### src/rtl/inst_fetch_unit.sv
// inst_fetch_unit: 32x16 instruction store loaded during BOOT, then PC-driven fetch in RUN.
// Optional macro PC_RANGE_CHK_EN adds a sticky pc_fault output and blanks inst for PCs above 31.
module inst_fetch_unit (
   input  logic        clk,
   input  logic        Rst,
   input  logic        Pc_Rst,
   input  logic        Pc_Ld,
   input  logic        pc_addr_sel,
   input  logic [15:0] alu_pc_in,
   input  logic [15:0] imd_addr,
   input  logic        prog_we,
   input  logic [4:0]  prog_addr,
   input  logic [15:0] prog_data,
   input  logic        prog_done,
   output logic [15:0] inst,
   output logic [15:0] pc_out,
   output logic        running
`ifdef PC_RANGE_CHK_EN
   ,output logic       pc_fault
`endif
);

   typedef enum logic {BOOT, RUN} state_e;

   state_e      state_q, state_d;
   logic [15:0] pc_q, pc_d;
   logic [15:0] inst_q, inst_d;
   logic        pc_ld_q, pc_ld_d;
   logic        ld_edge;
   logic [15:0] ld_val;
   logic [15:0] imem [32];
`ifdef PC_RANGE_CHK_EN
   logic        fault_q, fault_d;
`endif

   // Memory has no reset so a system reset keeps the loaded program.
   always_ff @(posedge clk) begin
      if (state_q == BOOT && prog_we) imem[prog_addr] <= prog_data;
   end

   always_comb begin
      state_d = state_q;
      pc_d    = pc_q;
      inst_d  = inst_q;
      pc_ld_d = pc_ld_q;
      ld_edge = Pc_Ld & ~pc_ld_q;
      ld_val  = pc_addr_sel ? imd_addr : alu_pc_in;
`ifdef PC_RANGE_CHK_EN
      fault_d = fault_q;
`endif
      case (state_q)
         BOOT: begin
            pc_d    = '0;
            inst_d  = '0;
            pc_ld_d = 1'b0;
            if (prog_done) state_d = RUN;
         end
         RUN: begin
            pc_ld_d = Pc_Ld;
`ifdef PC_RANGE_CHK_EN
            inst_d  = (|pc_q[15:5]) ? '0 : imem[pc_q[4:0]];
            if (Pc_Rst && ld_edge && (|ld_val[15:5])) fault_d = 1'b1;
`else
            inst_d  = imem[pc_q[4:0]];
`endif
            if (!Pc_Rst)      pc_d = '0;
            else if (ld_edge) pc_d = ld_val;
         end
         default: state_d = BOOT;
      endcase
   end

   always_ff @(posedge clk or negedge Rst) begin
      if (!Rst) begin
         state_q <= BOOT;
         pc_q    <= '0;
         inst_q  <= '0;
         pc_ld_q <= 1'b0;
`ifdef PC_RANGE_CHK_EN
         fault_q <= 1'b0;
`endif
      end else begin
         state_q <= state_d;
         pc_q    <= pc_d;
         inst_q  <= inst_d;
         pc_ld_q <= pc_ld_d;
`ifdef PC_RANGE_CHK_EN
         fault_q <= fault_d;
`endif
      end
   end

   assign inst    = inst_q;
   assign pc_out  = pc_q;
   assign running = (state_q == RUN);
`ifdef PC_RANGE_CHK_EN
   assign pc_fault = fault_q;
`endif

endmodule

### config.mk
export PLATFORM = asap7
export DESIGN_NAME = inst_fetch_unit
export DESIGN_NICKNAME = d
export VERILOG_FILES = /design/src/rtl/inst_fetch_unit.sv
export SDC_FILE = /design/constraint.sdc
export NUM_CORES = 1
export LEC_CHECK = 0
export ABC_AREA = 1
export BUFFER_PORTS_ARGS = -buffer_cell BUFx2_ASAP7_75t_R
export CORE_ASPECT_RATIO = 0.7
export CORE_UTILIZATION = 35
export CORNER = TC
export DETAILED_ROUTE_END_ITERATION = 7
export SLEW_MARGIN = 25
export SYNTH_ARGS = -nofsm -noshare
export SYNTH_HDL_FRONTEND = slang
export SYNTH_SLANG_ARGS = --single-unit
### constraint.sdc
# times in ps, capacitances in fF
create_clock -name clk -period 430 [get_ports clk]
set_clock_uncertainty 20 [all_clocks]
set_input_delay 21.5 -clock clk [delete_from_list [all_inputs] [get_ports clk]]
set_output_delay 21.5 -clock clk [all_outputs]
set_load 1 [all_outputs]
[After elaboration in Yosys (flattened, before gate mapping)]
Memories as Yosys holds them, arrays and structs flattened.
Index checks and enable logic that the tools add are counted.
Storage, ports and cells
  flip-flop bits (word level): 34
  latch bits: 0
  memory bits (writable): 512
  ROM bits: 0
  input bits: 60
  output and inout port bits: 33
  word-level logic and storage cells: 20
  memories: 1
Operators by class
  add/subtract/negate cells: 0
  multipliers: 0
  divide/modulo/power cells: 0
  order comparisons: 0
  equal/unequal tests: 1
  shifts and indexed selects: 0
  muxes and demuxes: 10
  bitwise logic cells: 3
  reductions and logical operators: 1
Memories
  imem: depth 32, width 16, read ports 1, clocked after Yosys merged registers in 0, wr ports 1, line 31  | logic [15:0] imem [32];
Operators by type and width (number)
  $pmux W16 S2: 2
  $mux W16: 3
  $mux W1: 4
  $ne A3 B2 Y1 const B: 1
  $not A1 Y1: 2
  $pmux W1 S2: 1
  $and A1 B1 Y1: 1
  $logic_and A1 B1 Y1: 1

[Longest topological paths before layout]
Gate-level depths: netlist of run 1.
  depth after elaboration: 5
  depth in mapped cells: 10
  mapped depth without buffers: 7

[Worst setup path before layout of run 1]
No wires, ideal clock.
  path kind: reg-to-reg
  start: reg pc_q[0], in the netlist pc_out[0]
  end: reg inst_q[5], in the netlist inst[5]
  library setup time: 28.5 ps
  arrival time: 225.3 ps
  data required time: 381.5 ps
  path slack: 156.2 ps
  stages on the path, launching flop included: 11
  path buffers: 3
  clock period less this slack: 273.8 ps
  cells stage by stage: DFFASRHQNx1 -> BUFx3 -> INVx3 -> BUFx3 -> BUFx3 -> NAND2x1 -> AOI21x1 -> OAI21x1 -> AOI21x1 -> OAI21x1 -> AOI21x1
Between the ends
  cells in the longest elaborated chain, start to end: 2
Ends and longest elaborated chain
  start, declared: line 26  | logic [15:0] pc_q, pc_d;
  start signal, assigned: line 84  | pc_q <= pc_d;
  $mem_v2 Z32 W16
  $pmux W16 S2: line 51  | case (state_q)
  via inst_d[5]: line 27  | logic [15:0] inst_q, inst_d;
  end signal, assigned: line 85  | inst_q <= inst_d;
  end, declared: line 27
The timed path passes the listed nets, and every way through them passes these cells.
A chain may end at the register's enable or synchronous reset.

[Worst setup path after layout of run 1]
  start: reg pc_q[0], in the netlist pc_out[0]
  end: reg inst_q[1], in the netlist inst[1]
The elaborated chain is that of the path after synthesis.

==> impl_metrics.yaml, run 1 <==
route:
  via_per_inst: 7.18
  wl_um: 9960
  dr_wl_m4_um: 792
  vias: 28400
  drcViolationCount: 0
  drt_iter0_drc: 554
  ant_nets: 0
  wl_per_cell_um: 2.52
  dr.pass1.iters: 7
  wl_m2_um: 4780
  topRoutingLayerUsed: "M5"
  dr_wl_m3_um: 4240
critical_path:
  start_kind: "flop"
  slowest_stage: "DFFASRHQNx1"
  crit_type: "reg2reg"
  cp.arrival_ps: 454
  critical-path-top-delay-family: "flip-flops"
  critPathBufInv: 2
  worstPathMaxFanout: 41
  critPathMaxStageDelay_ps: 95
  worstPathCellList: "BUFx3 -> BUFx6f -> AND2x2 -> NOR2x1 -> OAI21x1 -> AOI21x1 -> OAI21x1 -> AOI21x1"
  critPathRequiredTime_ps: 488
  crit_path_end_kind: "flop"
final_layout:
  seqCellArea_sq_um: 162
  final_cell_mix: "INVx1 (524), NOR2x1 (512), DFFHQNx1 (512)"
  drive_gt1_frac: 0.251
  areaGrowthSynthToFinish_pct: 7.13
  stdcell_count: 3959
  fin_nets: 3729
  fin_util: 0.377
  n_fill_cell: 5762
  diodes: 0
  final_common_cell: "INVx1"
  multi_input_area_sq_um: 209
yosys:
  ys_seq_elements: 546
  netlist_instances: 3474
  synthFlopType: "DFFHQNx1"
  synth.avg_cell_area_sq_um: 0.121
  async_reset_ff_frac: 0.0623
  synth_cell_type_count: 29
  yosysWarningCount: 1
  netlist_area_sq_um: 421
  yosysSeqAreaShare: 0.385
grt:
  grt_usage: 0.0875
  grt_pass1_wl_um: 14700
  grt_overflow_total: 0
  grt_pass1_vias: 24000
  grt_max_degree: 83
power:
  power.density_nw_per_um2: 6500
  peakVddDrop_mv: 3.82
  power.total_mw: 2.93
  leakage_nw: 454
clock_network:
  cts_root_buf: "BUFx8"
  clock_tree.buffer_depth: 3
  htree_levels: 1
  cts_buffers: 28
  insertion_delay_ps: 107
  cts_tree: "built"
  clkTransAtPathRegs_ps: 19
  cts_sinks: 546
floorplan:
  die_h_um: 31.0
  dieArea_sq_um: 1350
  ios: 93
  die_w_um: 43.5
  row_count: 107
  core_sq_um: 1200
  start_util: 0.352
sta:
  hold_violations: 0
  max-slew-margin-rel: 0.277
  layout_setup_ws_ps: 34.2
  fmax_mhz: 2530
  tightest_slew_ps: 231
  rsz0062_at_grt: "no"
  finalMaxSlewViolations: 0
  tns_ps: 0
  fin_crit_ps: 396
  finalSetupViolations: 0
  fin_crit_sh: 0.920
run_status:
  status: "finished clean"
place:
  dp.cells: 3676
  place.port_buffers: 92
  gp_congestion: 0.557
  dp_slack_ps: 64.9
  dp_hpwl_um: 6270
worst_hold_path:
  hold_path_class: "in2reg"
run:
  maxCapViolCount: 0
-- metal layers --
metal,vias to the layer above,global-route usage
M7,-,0
M6,0,0
M5,0,0.00941
M4,102,0.0145
M3,1361,0.155
M2,15900,0.249
M1,11100,-
-- synth_stat cells, types with 2 or more instances --
| library cell | count | area share |
|---|---|---|
| AND2x2 | 35 | 0.0073 |
| AND3x1 | 9 | 0.0019 |
| AND3x2 | 4 | 0.00097 |
| AO21x1 | 150 | 0.031 |
| AO21x2 | 356 | 0.086 |
| AO22x1 | 6 | 0.0019 |
| AO22x2 | 10 | 0.0035 |
| AOI211x1 | 3 | 0.0012 |
| AOI21x1 | 311 | 0.086 |
| BUFx12f | 4 | 0.0025 |
| BUFx2 | 89 | 0.015 |
| BUFx3 | 92 | 0.019 |
| BUFx4 | 6 | 0.0015 |
| BUFx4f | 5 | 0.0014 |
| BUFx5 | 3 | 0.00083 |
| BUFx6f | 61 | 0.021 |
| DFFASRHQNx1 | 34 | 0.031 |
| DFFHQNx1 | 512 | 0.35 |
| INVx1 | 539 | 0.056 |
| INVx3 | 2 | 0.00035 |
| NAND2x1 | 488 | 0.10 |
| NAND2x2 | 32 | 0.011 |
| NOR2x1 | 512 | 0.11 |
| OA21x2 | 25 | 0.0061 |
| OAI21x1 | 182 | 0.050 |
-- registers in the layout, indices dropped and copies added (netlist names) --
name     cells
pc_ld_q      1
inst        16
running      1
pc_out      16
imem       512
-- worst paths after layout --
check / depth (start not counted) / start / endpoint / slack [ps]
min in group asynchronous: 7 / Rst / pc_out[2] / 13
max in group asynchronous: 8 / Rst / pc_out[6] / 284
hold reg to reg: 2 / imem[28][12] / imem[28][12] / 45
setup reg to reg: 8 / pc_out[0] / inst[1] / 34
setup / recovery: 8 / pc_out[0] / inst[1] / 34
hold / removal: 7 / prog_data[2] / imem[22][2] / 8
-- timing repair --
action	CTS	global route
endpoints found under the hold margin	122	0
setup buffers	0	0
gates resized for setup	0	0
hold buffers	229	0
-- kinds of logic after synthesis --
family,share of synthesized area
flops,0.385
buf+inv,0.118
compound gates,0.267
simple gates,0.230
other cells,0.000104
-- stage by stage --
stage                     instance area [sq um]  hold slack [ps]
after floorplan                             422            -19.7
after global placement                      420             31.7
after detailed placement                    420             31.6
after CTS                                   450            0.208
after global routing                        451             4.03
final                                       451             7.52
-- worst reg2reg max path, stage delays in order (launching register included) --
cell and delay [ps]:
DFFASRHQNx1 95, BUFx3 44, BUFx6f 36, AND2x2 87, NOR2x1 16, OAI21x1 13, AOI21x1 25, OAI21x1 21
AOI21x1 16
-- power breakdown --
| group | total, mW | leakage, nW | internal [mW] | switching (mW) |
|---|---|---|---|---|
| Sequential | 1.49 | 117 | 1.48 | 0.00530 |
| Clock | 1.19 | 20.8 | 0.645 | 0.546 |
| Combinational | 0.253 | 317 | 0.0785 | 0.174 |
-- final cells by class --
class	count	area share
Inverter	542	0.0537
Tap cell	268	0.0173
Timing Repair Buffer	392	0.0725
Tie cell	34	0.00330
Clock inverter	5	0.00142
Sequential cell	546	0.360
Clock buffer	47	0.0289
Multi-Input combinational cell	2125	0.463
Note: power is estimated with default switching activity, not from simulation.
==> run 2, diff against run 1 <==
CORE_MARGIN = 2   (was not set)
==> impl_metrics.yaml, run 2 (same netlist as run 1, synthesis figures left out) <==
power:
  leakage_nw: 453
  power.density_nw_per_um2: 6270
  peakVddDrop_mv: 3.20
floorplan:
  core_sq_um: 1180
  row_count: 106
  die_w_um: 45.5
  ios: 93
  dieArea_sq_um: 1500
  die_h_um: 33.0
  start_util: 0.356
final_layout:
  drive_gt1_frac: 0.253
  final_cell_mix: "INVx1 (524), NOR2x1 (512), DFFHQNx1 (512)"
  fin_nets: 3742
  areaGrowthSynthToFinish_pct: 6.91
  diodes: 0
  final_common_cell: "INVx1"
  largest_register_ffs: 512
  n_fill_cell: 5721
  fin_util: 0.380
  top_register: "imem"
grt:
  grt_pass1_vias: 24200
  grt_usage: 0.0783
  grt_overflow_total: 0
  grt_pass1_wl_um: 14600
  grt_max_degree: 100
sta:
  fin_crit_ps: 411
  finalMaxSlewViolations: 0
  tightest_slew_ps: 227
  rsz0062_at_grt: "no"
  hold_violations: 0
  fin_crit_sh: 0.957
  max-slew-margin-rel: 0.291
  fmax_mhz: 2430
  tns_ps: 0
  finalSetupViolations: 0
place:
  gp_congestion: 0.542
  dp_hpwl_um: 6380
  place.port_buffers: 92
critical_path:
  critPathRequiredTime_ps: 489
  worstPathCellList: "BUFx6f -> BUFx10 -> AND2x2 -> NOR2x1 -> OAI21x1 -> AOI21x1 -> OAI21x1 -> AOI21x1"
  reg2reg_from: "pc_out[0]"
  ff2ff_setup_slack_ps: 19
  r2r_end: "inst[3]"
  worstPathMaxFanout: 58
  critPathMaxStageDelay_ps: 97
  cp.arrival_ps: 471
  slowest_stage: "DFFASRHQNx1"
  crit_type: "reg2reg"
  start_kind: "flop"
  crit_path_end_kind: "flop"
  r2r_cells: 8
clock_network:
  cts_root_buf: "BUFx8"
  cts_buffers: 28
  postCtsResizedCells: 0
  htree_levels: 1
  clkTransAtPathRegs_ps: 27
  clock_tree.buffer_depth: 3
  insertion_delay_ps: 108
  cts_tree: "built"
  cts_sinks: 546
worst_hold_path:
  hold_path_class: "in2async"
run:
  maxCapViolCount: 0
route:
  wl_um: 9970
  dr.pass1.iters: 4
  vias: 28000
  ant_nets: 0
  drt_iter0_drc: 520
  via_per_inst: 7.06
  drcViolationCount: 0
  wl_per_cell_um: 2.51
run_status:
  status: "finished clean"
## run 2: cell types whose count changed in the layout (fill, tap and decap cells not counted)
cell,before,now
BUFx3,30,37
BUFx2,324,335
BUFx10,11,9
BUFx24,6,2
BUFx6f,31,33
CKINVDCx16,0,1
BUFx4,0,1
CKINVDCx5p33,1,0
BUFx12f,2,0
BUFx4f,6,5
## run 2: power breakdown
part / switching, mW / internal, mW
clock: 0.545 / 0.541
sequential: 0.00533 / 1.48
combinational: 0.172 / 0.0803
total: 0.722 / 2.10
## run 2: how the worst max path moves through the flow
stage                         start            to  slack [ps]
final                     pc_out[0]       inst[3]          19
after global routing      pc_out[0]       inst[3]           2
after CTS                   running  imem[30][14]          45
after detailed placement  pc_out[0]       inst[3]          52
after global placement    pc_out[0]       inst[3]          51
after floorplan           pc_out[0]       inst[5]         156
## run 2: metrics by stage
| step | setup WS, ps | std cells | hold slack, ps | power, mW | area [sq um] |
|---|---|---|---|---|---|
| after floorplan | 156 | 3507 | -19.7 | 1.71 | 422 |
| after global placement | 51.2 | 3681 | 28.5 | 1.76 | 421 |
| after detailed placement | 51.6 | 3681 | 29.8 | 1.76 | 421 |
| after CTS | 44.7 | 3968 | 0.0922 | 2.83 | 450 |
| after global routing | 1.82 | 3969 | 2.48 | 2.88 | 450 |
| final | 18.7 | 3969 | 6.13 | 2.82 | 450 |
## run 2: final cells by class
type	count	area, sq um	area share
repair buffers	405	33.6	0.0747
multi-input cells	2125	209	0.464
clock buffers	46	11.1	0.0247
tie cells	34	1.49	0.00330
clock inverters	5	0.758	0.00168
well taps	266	7.76	0.0172
inverters	542	24.2	0.0538
flip-flops and latches	546	162	0.360
## run 2: layer usage
metal	track usage	vias up	wire [um]
M6	0.000163	2	2
M3	0.150	1226	4540
M4	0.0195	128	851
M5	0.00904	2	174
M2	0.202	15600	4400
M7	0.000186	-	2
M1	-	11100	-
## run 2: repair_timing
item,CTS,global route
setup buffers,0,0
hold buffers,236,0
endpoints found under the hold margin,238,0
setup endpoints to repair,0,0
## run 2: critical path: cells and delay by family, from the launching register on
family	cells	cell delay [ps]
simple gates	2	64
compound gates	4	77
buf+inv	2	84
flops	1	97
==> run 3, diff against run 2 <==
HOLD_SLACK_MARGIN = 2.0   (was not set)
RECOVER_POWER = 25   (was not set)
==> impl_metrics.yaml, run 3 (same netlist as run 1, synthesis figures left out) <==
final_layout:
  top_register: "imem"
  areaGrowthSynthToFinish_pct: 6.89
  final_cell_mix: "INVx1 (524), NOR2x1 (512), DFFHQNx1 (512)"
  largest_register_ffs: 512
  drive_gt1_frac: 0.252
  fin_nets: 3750
  stdcell_count: 3977
  diodes: 0
  final_common_cell: "INVx1"
sta:
  finalMaxSlewViolations: 0
  max-slew-margin-rel: 0.293
  fin_crit_sh: 0.960
  holdWs_ps: 12.7
  fin_crit_ps: 413
  fmax_mhz: 2420
  tightest_slew_ps: 226
  rsz0062_at_grt: "no"
  tns_ps: 0
  hold_violations: 0
  layout_setup_ws_ps: 17.3
  finalSetupViolations: 0
route:
  wl_um: 9990
  wl_per_cell_um: 2.51
  dr_wl_m4_um: 824
  via_per_inst: 7.06
  vias: 28100
  drt_iter0_drc: 512
  drcViolationCount: 0
  dr_wl_m3_um: 4550
  ant_nets: 0
  dr.pass1.iters: 4
  wl_m2_um: 4450
critical_path:
  start_kind: "flop"
  critPathRequiredTime_ps: 509
  crit_path_end_kind: "flop"
  worstPathMaxFanout: 20
  cp.arrival_ps: 492
  crit_type: "reg2reg"
  ff2ff_setup_slack_ps: 17
grt:
  grt_usage: 0.0786
  grt_overflow_total: 0
  grt_max_degree: 100
  grt_pass1_wl_um: 14700
  grt_pass1_vias: 24100
floorplan:
  core_sq_um: 1180
  row_count: 106
  die_w_um: 45.5
  dieArea_sq_um: 1500
  ios: 93
  start_util: 0.356
  die_h_um: 33.0
place:
  place.port_buffers: 92
  dp.cells: 3681
  dp_slack_ps: 51.6
  gp_congestion: 0.542
  dp_hpwl_um: 6380
clock_network:
  cts_setup_buffers: 0
  cts_root_buf: "BUFx8"
  insertion_delay_ps: 108
  cts_buffers: 28
  cts_sinks: 546
  cts_tree: "built"
  htree_levels: 1
  clkTransAtPathRegs_ps: 22
  clock_tree.buffer_depth: 3
worst_hold_path:
  hold_path_class: "in2reg"
run_status:
  status: "finished clean"
power:
  peakVddDrop_mv: 3.20
  power.density_nw_per_um2: 6280
  leakage_nw: 452
run:
  maxCapViolCount: 0
run 3: final timing paths:
kind | from | endpoint | cells after the start
setup / recovery | running | imem[17][7] | 6
hold / removal | prog_data[10] | imem[30][10] | 7
setup reg to reg | running | imem[17][7] | 6
hold reg to reg | imem[18][13] | imem[18][13] | 2
max in group asynchronous | Rst | pc_out[7] | 9
min in group asynchronous | Rst | pc_ld_q | 8
run 3: what timing repair did:
item | 4_1_cts | 5_1_grt
hold buffers | 244 | 0
hold endpoints to repair | 265 | 0
gates resized for setup | 0 | 0
setup endpoints to repair | 0 | 0
run 3: final cells by class:
cell class              count  area [sq um]
fillers                  5724           734
clock inverters             5         0.758
multi-input cells        2125           208
tie cells                  34          1.49
inverters                 542          24.2
clock buffers              46          11.1
flip-flops and latches    546           162
well taps                 266          7.76
repair buffers            413          34.0
run 3: report_power, final:
group	total [mW]	internal, mW	switching [mW]
clock	1.09	0.541	0.545
sequential	1.49	1.48	0.00536
combinational	0.253	0.0811	0.172
run 3: worst max-delay path: stages (launching register included):
cell and delay (ps):
DFFASRHQNx1 82, AND2x4 35, AND3x2 41, NAND2x1 81, BUFx2 76, NOR2x1 22
AO21x2 32
run 3: metrics by stage:
| step | util | cell area [sq um] | power [mW] |
|---|---|---|---|
| after global routing | 0.380 | 450 | 2.88 |
| after floorplan | - | 422 | 1.71 |
| after global placement | 0.355 | 421 | 1.76 |
| final | 0.380 | 450 | 2.83 |
| after CTS | 0.380 | 450 | 2.83 |
| after detailed placement | 0.355 | 421 | 1.76 |
run 3: per-layer routing:
metal  share of wire  GRT usage
M7           0.00030   0.000224
M6           0.00020   0.000163
M5             0.017    0.00881
M4             0.082     0.0185
M3              0.45      0.150
M2              0.44      0.204
